### src/rtl/keypad_pkg.sv
// Shared definitions for the 4x4 keypad emulator and the keypad input unit:
// key-code field layout, emulator FSM states and the idle row pattern.
package keypad_pkg;

  // Key code layout: code[3:2] = row index, code[1:0] = column index
  localparam int ROW_MSB = 3;
  localparam int ROW_LSB = 2;
  localparam int COL_MSB = 1;
  localparam int COL_LSB = 0;

  // Row lines are active-low; nothing pressed means all ones
  localparam logic [3:0] ROW_IDLE = 4'b1111;

  typedef enum logic [2:0] {
    ST_IDLE       = 3'd0,
    ST_BOUNCE_IN  = 3'd1,
    ST_HOLD       = 3'd2,
    ST_BOUNCE_OUT = 3'd3,
    ST_GAP        = 3'd4
  } kp_state_e;

  // Down-counter load value for a phase of 'cycles' cycles; a zero-length
  // phase is stretched to one cycle so the FSM always makes progress.
  function automatic logic [31:0] phase_load(input int cycles);
    if (cycles <= 0) begin
      return 32'd0;
    end else begin
      return 32'(cycles - 1);
    end
  endfunction

endpackage

### src/rtl/key_fifo.sv
// Synchronous key-code FIFO with occupancy count. A push is refused while
// full (judged on the pre-pop count); a pop is ignored while empty.
module key_fifo
  import keypad_pkg::*;
#(
  parameter  int DEPTH = 8,
  parameter  int WIDTH = 4,
  localparam int AW    = $clog2(DEPTH)
) (
  input  logic             clock,
  input  logic             clear,
  input  logic             i_push,
  input  logic [WIDTH-1:0] i_wdata,
  input  logic             i_pop,
  output logic [WIDTH-1:0] o_rdata,
  output logic [AW:0]      o_count,
  output logic             o_full,
  output logic             o_empty
);

  localparam logic [AW:0] FULL_CNT = (AW + 1)'(DEPTH);

  logic [WIDTH-1:0] r_mem [DEPTH];
  logic [AW-1:0]    r_wr_ptr;
  logic [AW-1:0]    r_rd_ptr;
  logic [AW:0]      r_count;
  logic             w_push;
  logic             w_pop;

  assign o_full  = (r_count == FULL_CNT);
  assign o_empty = (r_count == '0);
  assign w_push  = i_push && !o_full;
  assign w_pop   = i_pop && !o_empty;
  assign o_rdata = r_mem[r_rd_ptr];
  assign o_count = r_count;

  // Storage array: written on accepted pushes only, contents need no reset
  always_ff @(posedge clock) begin
    if (w_push) begin
      r_mem[r_wr_ptr] <= i_wdata;
    end
  end

  // Pointers wrap naturally (power-of-two depth); count tracks push minus pop
  always_ff @(posedge clock or negedge clear) begin
    if (!clear) begin
      r_wr_ptr <= '0;
      r_rd_ptr <= '0;
      r_count  <= '0;
    end else begin
      if (w_push) begin
        r_wr_ptr <= r_wr_ptr + AW'(1);
      end
      if (w_pop) begin
        r_rd_ptr <= r_rd_ptr + AW'(1);
      end
      case ({w_push, w_pop})
        2'b10:   r_count <= r_count + (AW + 1)'(1);
        2'b01:   r_count <= r_count - (AW + 1)'(1);
        default: r_count <= r_count;
      endcase
    end
  end

endmodule

### src/rtl/keypad_emulator.sv
// 4x4 matrix-keypad responder: replays queued key codes as timed presses
// (optionally with contact chatter) by pulling the addressed row low while
// the scanner strobes that key's column.
module keypad_emulator
  import keypad_pkg::*;
#(
  parameter int FIFO_DEPTH    = 8,
  parameter int PRESS_CYCLES  = 5000000,
  parameter int GAP_CYCLES    = 2500000,
  parameter int BOUNCE_CYCLES = 0,
  parameter int BOUNCE_TOGGLE = 16
) (
  input  logic                          clock,
  input  logic                          clear,
  input  logic                          key_valid,
  input  logic [3:0]                    key_code,
  output logic                          key_ready,
  input  logic [3:0]                    col,
  output logic [3:0]                    row,
  output logic                          key_active,
  output logic                          press_done,
  output logic [$clog2(FIFO_DEPTH):0]   fifo_count
);

  localparam logic [31:0] PRESS_LOAD  = phase_load(PRESS_CYCLES);
  localparam logic [31:0] GAP_LOAD    = phase_load(GAP_CYCLES);
  localparam logic [31:0] BOUNCE_LOAD = phase_load(BOUNCE_CYCLES);
  localparam logic [31:0] TOG_LOAD    = phase_load(BOUNCE_TOGGLE);
  localparam bit          HAS_BOUNCE  = (BOUNCE_CYCLES > 0);

  kp_state_e   r_state;
  logic [31:0] r_cnt;
  logic [31:0] r_tog;
  logic        r_contact;
  logic [1:0]  r_cur_row;
  logic [1:0]  r_cur_col;
  logic        r_key_active;
  logic        r_press_done;

  logic        w_full;
  logic        w_empty;
  logic        w_pop;
  logic [3:0]  w_code;
  logic [31:0] w_tog_next;
  logic        w_contact_bounce;
  logic [3:0]  w_row;

  // The FSM only pops while idle, and only when there is something to pop
  assign w_pop = (r_state == ST_IDLE) && !w_empty;

  key_fifo #(
    .DEPTH (FIFO_DEPTH),
    .WIDTH (4)
  ) u_fifo (
    .clock   (clock),
    .clear   (clear),
    .i_push  (key_valid),
    .i_wdata (key_code),
    .i_pop   (w_pop),
    .o_rdata (w_code),
    .o_count (fifo_count),
    .o_full  (w_full),
    .o_empty (w_empty)
  );

  assign key_ready  = !w_full;
  assign key_active = r_key_active;
  assign press_done = r_press_done;
  assign row        = w_row;

  // Chatter generator: contact flips each time the toggle counter expires
  always_comb begin
    w_tog_next       = r_tog - 32'd1;
    w_contact_bounce = r_contact;
    if (r_tog == 32'd0) begin
      w_tog_next       = TOG_LOAD;
      w_contact_bounce = ~r_contact;
    end else begin
      w_tog_next       = r_tog - 32'd1;
      w_contact_bounce = r_contact;
    end
  end

  // Row drive: zero-latency response to the column strobe of the current key
  always_comb begin
    w_row = ROW_IDLE;
    if (r_contact && (col[r_cur_col] == 1'b0)) begin
      w_row[r_cur_row] = 1'b0;
    end else begin
      w_row = ROW_IDLE;
    end
  end

  // Press sequencer: one shared down-counter times every phase
  always_ff @(posedge clock or negedge clear) begin
    if (!clear) begin
      r_state      <= ST_IDLE;
      r_cnt        <= 32'd0;
      r_tog        <= 32'd0;
      r_contact    <= 1'b0;
      r_cur_row    <= 2'd0;
      r_cur_col    <= 2'd0;
      r_key_active <= 1'b0;
      r_press_done <= 1'b0;
    end else begin
      r_press_done <= 1'b0;
      case (r_state)
        ST_IDLE: begin
          if (!w_empty) begin
            r_cur_row    <= w_code[ROW_MSB:ROW_LSB];
            r_cur_col    <= w_code[COL_MSB:COL_LSB];
            r_contact    <= 1'b1;
            r_key_active <= 1'b1;
            r_tog        <= TOG_LOAD;
            if (HAS_BOUNCE) begin
              r_state <= ST_BOUNCE_IN;
              r_cnt   <= BOUNCE_LOAD;
            end else begin
              r_state <= ST_HOLD;
              r_cnt   <= PRESS_LOAD;
            end
          end
        end
        ST_BOUNCE_IN: begin
          if (r_cnt == 32'd0) begin
            r_state   <= ST_HOLD;
            r_cnt     <= PRESS_LOAD;
            r_contact <= 1'b1;
          end else begin
            r_cnt     <= r_cnt - 32'd1;
            r_tog     <= w_tog_next;
            r_contact <= w_contact_bounce;
          end
        end
        ST_HOLD: begin
          if (r_cnt == 32'd0) begin
            r_contact <= 1'b0;
            r_tog     <= TOG_LOAD;
            if (HAS_BOUNCE) begin
              r_state <= ST_BOUNCE_OUT;
              r_cnt   <= BOUNCE_LOAD;
            end else begin
              r_state      <= ST_GAP;
              r_cnt        <= GAP_LOAD;
              r_key_active <= 1'b0;
            end
          end else begin
            r_cnt <= r_cnt - 32'd1;
          end
        end
        ST_BOUNCE_OUT: begin
          if (r_cnt == 32'd0) begin
            r_state      <= ST_GAP;
            r_cnt        <= GAP_LOAD;
            r_contact    <= 1'b0;
            r_key_active <= 1'b0;
          end else begin
            r_cnt     <= r_cnt - 32'd1;
            r_tog     <= w_tog_next;
            r_contact <= w_contact_bounce;
          end
        end
        ST_GAP: begin
          if (r_cnt == 32'd0) begin
            r_state      <= ST_IDLE;
            r_press_done <= 1'b1;
          end else begin
            r_cnt <= r_cnt - 32'd1;
          end
        end
        default: begin
          r_state      <= ST_IDLE;
          r_cnt        <= 32'd0;
          r_contact    <= 1'b0;
          r_key_active <= 1'b0;
        end
      endcase
    end
  end

endmodule
### config.mk
export PLATFORM = ihp-sg13g2
export DESIGN_NAME = keypad_emulator
export DESIGN_NICKNAME = d
export VERILOG_FILES = /design/src/rtl/keypad_pkg.sv /design/src/rtl/key_fifo.sv /design/src/rtl/keypad_emulator.sv
export SDC_FILE = /design/constraint.sdc
export NUM_CORES = 1
export LEC_CHECK = 0
export BUFFER_PORTS_ARGS = -buffer_cell sg13g2_buf_2
export CAP_MARGIN = 20
export CORE_MARGIN = 22
export CORE_UTILIZATION = 45
export CTS_CLUSTER_SIZE = 5
export DETAILED_ROUTE_END_ITERATION = 6
export SLEW_MARGIN = 20
export SYNTH_ARGS = -nofsm -noshare
export SYNTH_HDL_FRONTEND = slang
export SYNTH_SLANG_ARGS = --single-unit
### constraint.sdc
create_clock -name clock -period 2.45 [get_ports clock]
set_input_delay 0.3675 -clock clock [delete_from_list [all_inputs] [get_ports clock]]
set_output_delay 0.3675 -clock clock [all_outputs]
set_load 0.05 [all_outputs]
==> results of run 1 <==
[state kept, by name, summed over array words and instances (netlist names)]
name and cells:
r_state 2, u_fifo.r_rd_ptr 3, r_cur_row 2, press_done 1, r_cur_col 2, r_contact 1, u_fifo.r_mem 32, r_cnt 32
u_fifo.o_count 4, u_fifo.r_wr_ptr 3
[worst reg2reg max path, stage by stage (launching register included)]
cell	delay, ns
sg13g2_dfrbpq_1	0.22
sg13g2_nor4_1	0.34
sg13g2_nand4_1	0.43
sg13g2_or3_1	0.31
sg13g2_o21ai_1	0.29
sg13g2_a21o_1	0.14
sg13g2_a21o_1	0.10
[cells by family after synthesis]
family / after synthesis / synth area share
other: 1 / 0.000904
xor gates and xnor gates: 13 / 0.0235
AOI/OAI and AO/OA: 103 / 0.127
DFF: 82 / 0.501
buffers and inverters: 52 / 0.0488
and+or+nand+nor: 158 / 0.177
muxes: 44 / 0.122
[cell type report]
| type | count | share of cell area |
|---|---|---|
| flip-flops and latches | 82 | 0.457 |
| repair buffers | 50 | 0.0458 |
| inverters | 12 | 0.00743 |
| clock buffers | 17 | 0.0446 |
| multi-input cells | 318 | 0.410 |
| clock inverters | 14 | 0.00867 |
| tie cells | 32 | 0.0264 |
[metal layers]
layer   up-vias  part of all wire  wire length, microns  global-route usage
Metal1     1766                 -                     -                   -
Metal2     1563              0.58                  7770               0.167
Metal3       61              0.40                  5420              0.0863
Metal4        0             0.018                   238            0.000582
Metal5        -                 0                     0                   0
[worst paths after layout]
kind,to,from,cells past startpoint,slack [ns]
worst max-delay path,r_cnt[28]$_DFFE_PN0P_,r_cnt[28]$_DFFE_PN0P_,6,0.51
worst min-delay path,u_fifo.o_count[3]$_DFFE_PN0P_,clear,1,0.23
worst max register to register,r_cnt[28]$_DFFE_PN0P_,r_cnt[28]$_DFFE_PN0P_,6,0.51
worst min register to register,r_cnt[31]$_DFFE_PN0P_,r_cnt[31]$_DFFE_PN0P_,1,0.28
max in group asynchronous,r_cnt[31]$_DFFE_PN0P_,clear,4,1.52
min in group clock,u_fifo.o_count[2]$_DFFE_PN0P_,key_valid,2,0.24
[power breakdown]
group          switching [W]  internal (W)
combinational       0.000249      0.000322
sequential          0.000141       0.00222
clock               0.000371      0.000510
total               0.000761       0.00305
[per-stage QoR]
| step | setup WS (ns) | hold slack, ns | total power (W) | instances |
|---|---|---|---|---|
| 3_5_place_dp | 0.527 | 0.272 | 0.00295 | 494 |
| 3_3_place_gp | 0.668 | 0.272 | 0.00293 | 494 |
| 6_report | 0.508 | 0.229 | 0.00381 | 525 |
| 2_1_floorplan | 0.626 | 0.254 | 0.00281 | 484 |
| 5_1_grt | 0.382 | 0.206 | 0.00396 | 525 |
| 4_1_cts | 0.522 | 0.220 | 0.00384 | 525 |
[layout by cell type (no fill, tap or decap), types with 6 or more instances in the layout]
master | Yosys | routed
sg13g2_or3_1 | 7 | 7
sg13g2_mux4_1 | 9 | 9
sg13g2_nor3_1 | 18 | 18
sg13g2_inv_1 | 12 | 26
sg13g2_nand3_1 | 12 | 12
sg13g2_xor2_1 | 6 | 6
sg13g2_o21ai_1 | 51 | 51
sg13g2_buf_1 | 34 | 28
sg13g2_buf_8 | 1 | 16
sg13g2_buf_2 | 3 | 22
sg13g2_tiehi | 1 | 32
sg13g2_xnor2_1 | 7 | 7
sg13g2_nand4_1 | 6 | 6
sg13g2_nand2b_1 | 9 | 9
sg13g2_mux2_1 | 35 | 35
sg13g2_dfrbpq_1 | 82 | 82
sg13g2_and2_1 | 11 | 11
sg13g2_a21oi_1 | 29 | 29
sg13g2_nand2_1 | 29 | 29
sg13g2_nor2b_1 | 14 | 14
sg13g2_nor2_1 | 31 | 31
sg13g2_nor4_1 | 10 | 10
sg13g2_a21o_1 | 15 | 15
==> impl_metrics.prom, run 1 <==
# TYPE chip_impl_metric gauge
chip_impl_metric{name="regArea",unit="sq mm"} 0.00402
chip_impl_metric{name="floorplan.initialDensity",unit=""} 0.455
chip_impl_metric{name="drc_errors",unit=""} 0
chip_impl_metric{name="worst_skew_pair.late_latency",unit="ns"} 0.34
chip_impl_metric{name="ys_seq_elements",unit=""} 82
chip_impl_info{name="netlist_top_cells_area",value="sg13g2_dfrbpq_1 (50%), sg13g2_mux2_1 (7.9%), sg13g2_o21ai_1 (5.8%)"} 1
chip_impl_metric{name="core_util_final",unit=""} 0.498
chip_impl_info{name="largest_area_contributor_in_the_netlist",value="sg13g2_dfrbpq_1"} 1
chip_impl_metric{name="global_route.usage.total",unit=""} 0.0610
chip_impl_metric{name="power_per_cell_area",unit="mW/mm^2"} 433
chip_impl_metric{name="yosysWarnings",unit=""} 1
chip_impl_info{name="most_frequent_cell_on_the_critical_path",value="sg13g2_a21o_1"} 1
chip_impl_metric{name="n_antenna_cell",unit=""} 0
chip_impl_metric{name="finalSetupTns",unit="ns"} 0
chip_impl_metric{name="min_period_over_period",unit=""} 0.793
chip_impl_metric{name="n_fill_cell",unit=""} 1037
chip_impl_metric{name="tap-cell-count",unit=""} 0
chip_impl_metric{name="antenna_found_initial",unit=""} 0
chip_impl_metric{name="final_hold_viol_count",unit=""} 0
chip_impl_metric{name="final_replace_weighted_congestion",unit=""} 0.465
chip_impl_metric{name="ir_drop",unit="mV"} 4.04
chip_impl_metric{name="drt_first_pass_iters",unit=""} 4
chip_impl_metric{name="placedInstanceArea",unit="sq mm"} 0.00833
chip_impl_info{name="synth_top_flop_cell",value="sg13g2_dfrbpq_1"} 1
chip_impl_info{name="cts_tree",value="built"} 1
chip_impl_metric{name="ios",unit=""} 22
chip_impl_info{name="crit_path_end_kind",value="register"} 1
chip_impl_metric{name="cp_slowest_stage_delay",unit="ns"} 0.43
chip_impl_metric{name="critical_path_arrival",unit="ns"} 2.16
chip_impl_metric{name="worst_slew_margin_rel",unit=""} 0.835
chip_impl_metric{name="cts_post_setup_buffers_inserted",unit=""} 0
chip_impl_metric{name="routed_wire_length",unit="mm"} 13.4
chip_impl_metric{name="total_leakage_power",unit="nW"} 593
chip_impl_info{name="critical-path-slowest-cell",value="sg13g2_nand4_1"} 1
chip_impl_metric{name="die_height",unit="microns"} 178
chip_impl_metric{name="drtAntennaViolNets",unit=""} 0
chip_impl_metric{name="count_of_final_max_slew_check_failures",unit=""} 0
chip_impl_metric{name="numCtsBuffers",unit=""} 17
chip_impl_metric{name="synth_cell_type_count",unit=""} 32
chip_impl_metric{name="first_global_vias",unit=""} 3469
chip_impl_metric{name="die_w",unit="microns"} 178
chip_impl_metric{name="ctsHoldBuffers",unit=""} 0
chip_impl_info{name="path_cells",value="nor4_1, nand4_1, or3_1, o21ai_1, a21o_1, a21o_1"} 1
chip_impl_info{name="yosysMostFrequentCell",value="sg13g2_dfrbpq_1"} 1
chip_impl_metric{name="cp_num_buf_inv",unit=""} 0
chip_impl_info{name="critical_path.top_delay_family",value="simple AND/OR/NAND/NOR gates"} 1
chip_impl_info{name="status",value="finished, violations left"} 1
chip_impl_metric{name="synth_top_cell_area_share",unit=""} 0.501
chip_impl_metric{name="final.setup_skew",unit="ns"} 0.00300
chip_impl_metric{name="ys_seq_area_frac",unit=""} 0.501
chip_impl_metric{name="routed-via-count",unit=""} 3390
chip_impl_metric{name="stdcell_area",unit="sq mm"} 0.00879
chip_impl_metric{name="drt_iter0_drc",unit=""} 161
chip_impl_metric{name="wl_per_cell",unit="microns"} 25.6
chip_impl_metric{name="drive_above_1_share",unit=""} 0.0781
chip_impl_metric{name="post_synth.cell_area_avg",unit="sq um"} 17.7
chip_impl_metric{name="design.core.area",unit="sq mm"} 0.0177
chip_impl_metric{name="ctsHtreeMaxLevel",unit=""} 4
chip_impl_info{name="crit_type",value="register to register"} 1
chip_impl_metric{name="port_buffers",unit=""} 21
chip_impl_metric{name="synth.cell_area",unit="sq mm"} 0.00803
chip_impl_metric{name="die_outline_area",unit="sq mm"} 0.0315
chip_impl_metric{name="areaGrowthSynthToFinish",unit="%"} 9.59
chip_impl_metric{name="overflow",unit=""} 0
chip_impl_metric{name="fanout_violations",unit=""} 1
chip_impl_metric{name="cts.reportedPaths.clkPinSlew",unit="ns"} 0.04
chip_impl_metric{name="fin_crit",unit="ns"} 1.94
chip_impl_metric{name="crit_path_max_fanout",unit=""} 7
chip_impl_info{name="synth_top_cells_by_count",value="sg13g2_dfrbpq_1 (82), sg13g2_o21ai_1 (51), sg13g2_mux2_1 (35)"} 1
chip_impl_metric{name="max_clock_freq",unit="MHz"} 515
chip_impl_metric{name="post_cts.resized_instances",unit=""} 0
chip_impl_metric{name="max-cap-violations",unit=""} 0
chip_impl_info{name="clk_root_buffer_cell",value="sg13g2_buf_4"} 1
chip_impl_metric{name="post_synth_inst_count",unit=""} 453
chip_impl_info{name="hp-class",value="input pin to asynchronous set/reset pin"} 1
chip_impl_metric{name="clk_path_buf_depth",unit=""} 2
chip_impl_metric{name="clock_sinks",unit=""} 82
chip_impl_metric{name="std_cell_rows",unit=""} 35
chip_impl_metric{name="dpl.hpwl",unit="mm"} 10.0
chip_impl_info{name="grt_setup_unrepaired",value="false"} 1
chip_impl_metric{name="via_per_inst",unit=""} 6.46
chip_impl_metric{name="numnets_final",unit=""} 524
chip_impl_metric{name="multiInputGateArea",unit="sq mm"} 0.00361
chip_impl_metric{name="crit_required",unit="ns"} 2.67
chip_impl_info{name="failed_checks",value="fanout limit"} 1
chip_impl_metric{name="tightest_slew",unit="ns"} 0.413
chip_impl_metric{name="global_route_wire_length_before_repair",unit="mm"} 22.1
chip_impl_metric{name="setup_violations",unit=""} 0
chip_impl_metric{name="largest_net_degree_at_the_start_of_global_routing",unit=""} 17
chip_impl_info{name="cp-start-kind",value="register"} 1
(Power assumes the default switching activity.)
==> inputs of run 2 (changes only) <==
clock period = 2 ns   (was 2.45 ns; I/O delays follow)
==> run 2 against run 1 <==
The flow still finishes with violations (fanout limit). Hold slack worse by 0.043 ns. Clock skew is 0.0046 ns higher. Register-to-register slack got worse by 0.35 ns. Highest routed layer unchanged. Clock power is 21% higher. Power up 22%.
==> impl_metrics.prom, run 2 (synthesized netlist as in run 1, its figures left out) <==
# TYPE chip_impl_metric gauge
chip_impl_metric{name="cts.reportedPaths.clkPinSlew",unit="ns"} 0.04
chip_impl_metric{name="first_global_vias",unit=""} 3409
chip_impl_metric{name="tap-cell-count",unit=""} 0
chip_impl_metric{name="clock_sinks",unit=""} 82
chip_impl_info{name="mostFrequentLayoutCells",value="sg13g2_dfrbpq_1 (82), sg13g2_o21ai_1 (51), sg13g2_mux2_1 (35), sg13g2_buf_1 (34), sg13g2_tiehi (32)"} 1
chip_impl_metric{name="final.setup_skew",unit="ns"} 0.00757
chip_impl_metric{name="floorplan.initialDensity",unit=""} 0.455
chip_impl_metric{name="global_route_wire_length_before_repair",unit="mm"} 21.9
chip_impl_metric{name="numCtsBuffers",unit=""} 17
chip_impl_metric{name="worst_skew_pair.late_latency",unit="ns"} 0.33
chip_impl_metric{name="fin_crit",unit="ns"} 1.84
chip_impl_metric{name="placement.setup.worst_slack",unit="ns"} 0.209
chip_impl_metric{name="die_height",unit="microns"} 178
chip_impl_info{name="layout.cells.most_common",value="sg13g2_dfrbpq_1"} 1
chip_impl_metric{name="finalSetupTns",unit="ns"} 0
chip_impl_metric{name="dpl.hpwl",unit="mm"} 10.3
chip_impl_metric{name="via_per_inst",unit=""} 6.36
chip_impl_metric{name="largest_net_degree_at_the_start_of_global_routing",unit=""} 17
chip_impl_metric{name="clk_path_buf_depth",unit=""} 2
chip_impl_info{name="grt_setup_unrepaired",value="false"} 1
chip_impl_metric{name="n_fill_cell",unit=""} 1013
chip_impl_metric{name="ir_drop",unit="mV"} 3.33
chip_impl_metric{name="std_cell_rows",unit=""} 35
chip_impl_info{name="cp-start-kind",value="register"} 1
chip_impl_metric{name="final_replace_weighted_congestion",unit=""} 0.464
chip_impl_metric{name="ctsHoldBuffers",unit=""} 0
chip_impl_metric{name="drt_iter0_drc",unit=""} 243
chip_impl_metric{name="total_leakage_power",unit="nW"} 594
chip_impl_metric{name="power.sequential.fraction",unit=""} 0.618
chip_impl_metric{name="power_per_cell_area",unit="mW/mm^2"} 527
chip_impl_metric{name="wl_per_cell",unit="microns"} 25.8
chip_impl_metric{name="regArea",unit="sq mm"} 0.00402
chip_impl_metric{name="max-cap-violations",unit=""} 0
chip_impl_metric{name="postLayoutSetupSlackWorst",unit="ns"} 0.159
chip_impl_metric{name="crit_required",unit="ns"} 2.22
chip_impl_metric{name="p_switching",unit="W"} 0.000922
chip_impl_metric{name="drtAntennaViolNets",unit=""} 0
chip_impl_metric{name="logic_gate_share_of_total_power",unit=""} 0.152
chip_impl_info{name="crit_type",value="register to register"} 1
chip_impl_metric{name="routed_wire_length",unit="mm"} 13.7
chip_impl_metric{name="drive_above_1_share",unit=""} 0.0772
chip_impl_metric{name="port_buffers",unit=""} 21
chip_impl_info{name="cts_tree",value="built"} 1
chip_impl_metric{name="routed-via-count",unit=""} 3377
chip_impl_metric{name="internal_power",unit="W"} 0.00373
chip_impl_metric{name="fanout_violations",unit=""} 1
chip_impl_info{name="failed_checks",value="fanout limit"} 1
chip_impl_metric{name="areaGrowthSynthToFinish",unit="%"} 10.1
chip_impl_metric{name="post_cts.resized_instances",unit=""} 0
chip_impl_metric{name="min_period_over_period",unit=""} 0.920
chip_impl_info{name="hp-class",value="input pin to register"} 1
chip_impl_metric{name="setup_violations",unit=""} 0
chip_impl_metric{name="power.clock.fraction",unit=""} 0.230
chip_impl_info{name="clk_root_buffer_cell",value="sg13g2_buf_4"} 1
chip_impl_metric{name="die_w",unit="microns"} 178
chip_impl_metric{name="fraction_of_power_spent_switching_nets",unit=""} 0.198
chip_impl_metric{name="drc_errors",unit=""} 0
chip_impl_metric{name="antenna_found_initial",unit=""} 0
chip_impl_metric{name="max_clock_freq",unit="MHz"} 543
chip_impl_info{name="crit_path_end_kind",value="register"} 1
chip_impl_metric{name="numnets_final",unit=""} 530
chip_impl_metric{name="multiInputGateArea",unit="sq mm"} 0.00361
chip_impl_metric{name="tightest_slew",unit="ns"} 0.334
chip_impl_metric{name="n_antenna_cell",unit=""} 0
chip_impl_metric{name="ios",unit=""} 22
chip_impl_metric{name="design.core.area",unit="sq mm"} 0.0177
chip_impl_metric{name="count_of_final_max_slew_check_failures",unit=""} 0
chip_impl_metric{name="ctsHtreeMaxLevel",unit=""} 4
chip_impl_metric{name="cts_post_setup_buffers_inserted",unit=""} 0
chip_impl_info{name="status",value="finished, violations left"} 1
chip_impl_metric{name="worst_slew_margin_rel",unit=""} 0.867
chip_impl_metric{name="overflow",unit=""} 0
chip_impl_metric{name="final_hold_viol_count",unit=""} 0
chip_impl_metric{name="critical_path_arrival",unit="ns"} 2.06
chip_impl_metric{name="global_route.usage.total",unit=""} 0.0610
chip_impl_metric{name="hold_slack",unit="ns"} 0.186
chip_impl_metric{name="crit_path_max_fanout",unit=""} 7
chip_impl_metric{name="die_outline_area",unit="sq mm"} 0.0315
chip_impl_metric{name="drt_first_pass_iters",unit=""} 4
==> run 2: changes by cell type in the layout (fill, tap and decap cells not counted), sizes merged <==
cell / delta
buf: +6
==> run 2: critical path: stages, from the launching register on <==
cell and delay, ns:
sg13g2_dfrbpq_1 0.21, sg13g2_nor4_1 0.30, sg13g2_nand4_1 0.37, sg13g2_or3_1 0.30, sg13g2_o21ai_1 0.29, sg13g2_a21o_1 0.15, sg13g2_a21o_1 0.10
==> run 2: through the flow <==
step | util | cells | instance area [sq um] | total power (W)
finish | 0.501 | 531 | 8840 | 0.00466
global route | 0.501 | 531 | 8840 | 0.00485
CTS | 0.501 | 531 | 8840 | 0.00470
detailed placement | 0.474 | 500 | 8370 | 0.00362
global placement | 0.474 | 500 | 8370 | 0.00359
floorplan | - | 484 | 8250 | 0.00344
==> run 2: metal layers <==
metal   GRT usage  vias to the layer above  wire length (microns)  share of wire
Metal1          -                     1783                      -              -
Metal2      0.164                     1534                   7890           0.58
Metal3     0.0885                       60                   5460           0.40
Metal4    0.00102                        0                    364          0.027
Metal5          0                        -                      0              0
==> run 2: worst paths after layout <==
path,startpoint,endpoint,slack (ns),cells past startpoint
worst min register to register,r_cnt[31]$_DFFE_PN0P_,r_cnt[31]$_DFFE_PN0P_,0.27,1
worst min-delay path,key_valid,u_fifo.o_count[2]$_DFFE_PN0P_,0.19,2
worst max register to register,r_cnt[15]$_DFFE_PN0P_,r_cnt[28]$_DFFE_PN0P_,0.16,6
max in group asynchronous,clear,r_cnt[6]$_DFFE_PN0P_,1.25,3
worst max-delay path,r_cnt[15]$_DFFE_PN0P_,r_cnt[28]$_DFFE_PN0P_,0.16,6
min in group asynchronous,clear,u_fifo.o_count[2]$_DFFE_PN0P_,0.22,1
==> run 2: power groups by stage <==
| stage | Combinational, W | Clock (W) | Sequential [W] |
|---|---|---|---|
| finish | 0.000707 | 0.00107 | 0.00288 |
| floorplan | 0.000558 | 0 | 0.00289 |
| CTS | 0.000717 | 0.00110 | 0.00288 |
| global route | 0.000773 | 0.00116 | 0.00291 |
| detailed placement | 0.000708 | 0 | 0.00291 |
| global placement | 0.000692 | 0 | 0.00290 |
==> run 2: layout make-up <==
type / instances / area share
Clock buffer: 17 / 0.0443
Clock inverter: 14 / 0.00862
Inverter: 12 / 0.00739
Multi-Input combinational cell: 318 / 0.408
Sequential cell: 82 / 0.455
Tie cell: 32 / 0.0263
Timing Repair Buffer: 56 / 0.0505
==> inputs of run 3 (changes only) <==
--- a/config.mk
+++ b/config.mk
@@ -16,2 +16,3 @@
 export SYNTH_HDL_FRONTEND = slang
+export SYNTH_HIERARCHICAL = 1
 export SYNTH_SLANG_ARGS = --single-unit
==> constraint.sdc (replaced) <==
create_clock -name clock -period 2 [get_ports clock]
set_input_delay 0.5 -clock clock [delete_from_list [all_inputs] [get_ports clock]]
set_output_delay 0.5 -clock clock [all_outputs]
set_load 0.05 [all_outputs]
==> run 3 against run 2 <==
The flow still finishes with violations (fanout limit). First-iteration DRC count shrank 29%. Largest cell class unchanged. Critical path type is now register to primary output. Via count down 3.4%. Final area shrank 1.4%. Critical path depth down 1. Wire length is 5.1% lower. Highest routed layer unchanged. Hold slack gained 0.089 ns.
==> impl_metrics.prom, run 3 <==
# TYPE chip_impl_metric gauge
chip_impl_metric{name="worst_slew_margin_rel",unit=""} 0.824
chip_impl_metric{name="post_synth.cell_area_avg",unit="sq um"} 18.9
chip_impl_metric{name="fin_crit",unit="ns"} 1.77
chip_impl_info{name="cts_tree",value="built"} 1
chip_impl_info{name="crit_path_end_kind",value="primary output"} 1
chip_impl_metric{name="numCtsBuffers",unit=""} 17
chip_impl_metric{name="setup_violations",unit=""} 0
chip_impl_info{name="layout.cells.most_common",value="sg13g2_dfrbpq_1"} 1
chip_impl_metric{name="max_clock_freq",unit="MHz"} 564
chip_impl_metric{name="crit_path_max_fanout",unit=""} 3
chip_impl_info{name="netlist_top_cells_area",value="sg13g2_dfrbpq_1 (52%), sg13g2_mux2_1 (9.6%), sg13g2_o21ai_1 (4.7%)"} 1
chip_impl_metric{name="floorplan.initialDensity",unit=""} 0.462
chip_impl_metric{name="n_fill_cell",unit=""} 930
chip_impl_metric{name="power_per_cell_area",unit="mW/mm^2"} 674
chip_impl_metric{name="synth_cell_type_count",unit=""} 36
chip_impl_metric{name="drtAntennaViolNets",unit=""} 0
chip_impl_metric{name="clk_path_buf_depth",unit=""} 2
chip_impl_metric{name="global_route.usage.total",unit=""} 0.0593
chip_impl_metric{name="via_per_inst",unit=""} 6.38
chip_impl_metric{name="ctsHoldBuffers",unit=""} 0
chip_impl_metric{name="global_route_wire_length_before_repair",unit="mm"} 21.0
chip_impl_metric{name="port_buffers",unit=""} 21
chip_impl_metric{name="final_replace_weighted_congestion",unit=""} 0.514
chip_impl_metric{name="finalSetupTns",unit="ns"} 0
chip_impl_info{name="cp-start-kind",value="register"} 1
chip_impl_metric{name="antenna_found_initial",unit=""} 0
chip_impl_metric{name="cts_post_setup_buffers_inserted",unit=""} 0
chip_impl_metric{name="cts.reportedPaths.clkPinSlew",unit="ns"} 0.03
chip_impl_metric{name="route.metal4.wl",unit="microns"} 267
chip_impl_metric{name="design.core.area",unit="sq mm"} 0.0168
chip_impl_metric{name="dr_wl_metal3",unit="mm"} 6.20
chip_impl_metric{name="yosysWarnings",unit=""} 4
chip_impl_metric{name="final.setup_skew",unit="ns"} 0.00572
chip_impl_metric{name="tightest_slew",unit="ns"} 0.442
chip_impl_metric{name="std_cell_rows",unit=""} 34
chip_impl_metric{name="final_hold_viol_count",unit=""} 0
chip_impl_metric{name="wl_metal2",unit="mm"} 6.55
chip_impl_info{name="yosysMostFrequentCell",value="sg13g2_dfrbpq_1"} 1
chip_impl_info{name="grt_setup_unrepaired",value="false"} 1
chip_impl_metric{name="drt_iter0_drc",unit=""} 172
chip_impl_metric{name="clock_sinks",unit=""} 82
chip_impl_metric{name="drt_first_pass_iters",unit=""} 4
chip_impl_info{name="status",value="finished, violations left"} 1
chip_impl_metric{name="worst_skew_pair.late_latency",unit="ns"} 0.34
chip_impl_metric{name="drive_above_1_share",unit=""} 0.0978
chip_impl_info{name="hp-class",value="register to register"} 1
chip_impl_info{name="clk_root_buffer_cell",value="sg13g2_buf_4"} 1
chip_impl_metric{name="ir_drop",unit="mV"} 5.64
chip_impl_metric{name="numnets_final",unit=""} 510
chip_impl_metric{name="die_height",unit="microns"} 175
chip_impl_metric{name="n_antenna_cell",unit=""} 0
chip_impl_metric{name="routed-via-count",unit=""} 3261
chip_impl_metric{name="ys_seq_elements",unit=""} 82
chip_impl_metric{name="largest_net_degree_at_the_start_of_global_routing",unit=""} 17
chip_impl_metric{name="synth_top_cell_area_share",unit=""} 0.517
chip_impl_metric{name="fanout_violations",unit=""} 1
chip_impl_info{name="failed_checks",value="fanout limit"} 1
chip_impl_metric{name="core_util_final",unit=""} 0.518
chip_impl_info{name="mostFrequentLayoutCells",value="sg13g2_dfrbpq_1 (82), sg13g2_mux2_1 (41), sg13g2_o21ai_1 (40), sg13g2_nor2_1 (33), sg13g2_buf_1 (33)"} 1
chip_impl_metric{name="count_of_final_max_slew_check_failures",unit=""} 0
chip_impl_metric{name="wl_per_cell",unit="microns"} 25.5
chip_impl_info{name="crit_type",value="register to primary output"} 1
chip_impl_metric{name="crit_required",unit="ns"} 1.50
chip_impl_metric{name="dpl.hpwl",unit="mm"} 9.89
chip_impl_info{name="worstSetupStartpoint",value="r_cur_col[1]$_DFFE_PN0P_"} 1
chip_impl_info{name="largest_area_contributor_in_the_netlist",value="sg13g2_dfrbpq_1"} 1
chip_impl_metric{name="ctsHtreeMaxLevel",unit=""} 4
chip_impl_info{name="worstHoldStart",value="r_cnt[31]$_DFFE_PN0P_"} 1
chip_impl_metric{name="min_period_over_period",unit=""} 0.886
chip_impl_metric{name="first_global_vias",unit=""} 3365
chip_impl_metric{name="die_w",unit="microns"} 175
chip_impl_metric{name="routed_wire_length",unit="mm"} 13.0
chip_impl_metric{name="total_leakage_power",unit="nW"} 556
chip_impl_metric{name="die_outline_area",unit="sq mm"} 0.0308
chip_impl_info{name="worst_r2r_start",value="r_cnt[8]$_DFFE_PN0P_"} 1
chip_impl_metric{name="drc_errors",unit=""} 0
chip_impl_metric{name="ys_seq_area_frac",unit=""} 0.517
chip_impl_metric{name="synth.cell_area",unit="sq mm"} 0.00777
chip_impl_metric{name="max-cap-violations",unit=""} 0
chip_impl_metric{name="ios",unit=""} 22
chip_impl_metric{name="post_synth_inst_count",unit=""} 411
chip_impl_metric{name="critical_path_arrival",unit="ns"} 1.27
chip_impl_metric{name="post_cts.resized_instances",unit=""} 0
chip_impl_metric{name="overflow",unit=""} 0
chip_impl_metric{name="areaGrowthSynthToFinish",unit="%"} 12.1
chip_impl_info{name="synth_top_cells_by_count",value="sg13g2_dfrbpq_1 (82), sg13g2_mux2_1 (41), sg13g2_o21ai_1 (40)"} 1
chip_impl_metric{name="tap-cell-count",unit=""} 0
chip_impl_info{name="synth_top_flop_cell",value="sg13g2_dfrbpq_1"} 1
[run 3: cell types whose count changed in the layout (fill, tap and decap cells not counted), sizes merged, moves of 3 or more]
cell / change
xor2: -5
o21ai: -11
a221oi: +4
mux2: +6
a21o: -6
or3: -4
or2: +3
inv: +6
nor2b: -5
and2: -3
[run 3: through the flow]
step           hold WS, ns  cells  cell area [sq um]  total power [W]  setup slack (ns)
2_1_floorplan        0.253    442               8000          0.00446             0.341
3_3_place_gp         0.267    480               8250          0.00478             0.309
3_5_place_dp         0.264    480               8250          0.00482             0.274
4_1_cts              0.277    511               8720          0.00591             0.221
5_1_grt              0.297    511               8720          0.00615             0.124
6_report             0.274    511               8720          0.00587             0.228
[run 3: power breakdown]
part	switching (W)	total (W)	internal (W)
Clock	0.000451	0.00108	0.000624
Sequential	0.000323	0.00335	0.00303
Combinational	0.000668	0.00145	0.000779
Total	0.00144	0.00587	0.00443
[run 3: final cells by class]
type / count / area [sq um] / area share
clock buffer: 17 / 392 / 0.0450
clock inverter: 14 / 76.2 / 0.00874
inverter: 18 / 98.0 / 0.0112
multi-input combinational: 294 / 3470 / 0.398
sequential: 82 / 4020 / 0.461
tie: 32 / 232 / 0.0266
timing repair buffer: 54 / 430 / 0.0493
[run 3: metal layers]
metal,vias to the layer above,track usage,share of wire
Metal1,1707,-,-
Metal2,1504,0.141,0.50
Metal3,50,0.0990,0.48
Metal4,0,0.00192,0.021
Metal5,-,0,0
[run 3: worst max-delay path, cell delays in order (launching register included)]
cell and delay, ns:
sg13g2_dfrbpq_1 0.21, sg13g2_mux4_1 0.24, sg13g2_nor2b_1 0.12, sg13g2_nor2b_1 0.16, sg13g2_nand2b_1 0.07, sg13g2_buf_2 0.14
[run 3: kinds of logic after synthesis]
logic type	Yosys count	synth area share
flops	82	0.517
buf+inv	34	0.0357
simple gates	147	0.176
xor+xnor	9	0.0168
other cells	1	0.000933
compound gates	88	0.114
mux	50	0.140
[run 3: path summary, 6_finish.rpt]
path / endpoint / slack (ns) / depth (start not counted)
min in group asynchronous: r_cnt[20]$_DFFE_PN0P_ / 0.41 / 1
max in group asynchronous: r_cnt[9]$_DFFE_PN0P_ / 1.06 / 3
max: row[0] / 0.23 / 5
max reg2reg: r_cnt[30]$_DFFE_PN0P_ / 0.32 / 7
min reg2reg: r_cnt[31]$_DFFE_PN0P_ / 0.27 / 2
min: r_cnt[31]$_DFFE_PN0P_ / 0.27 / 2
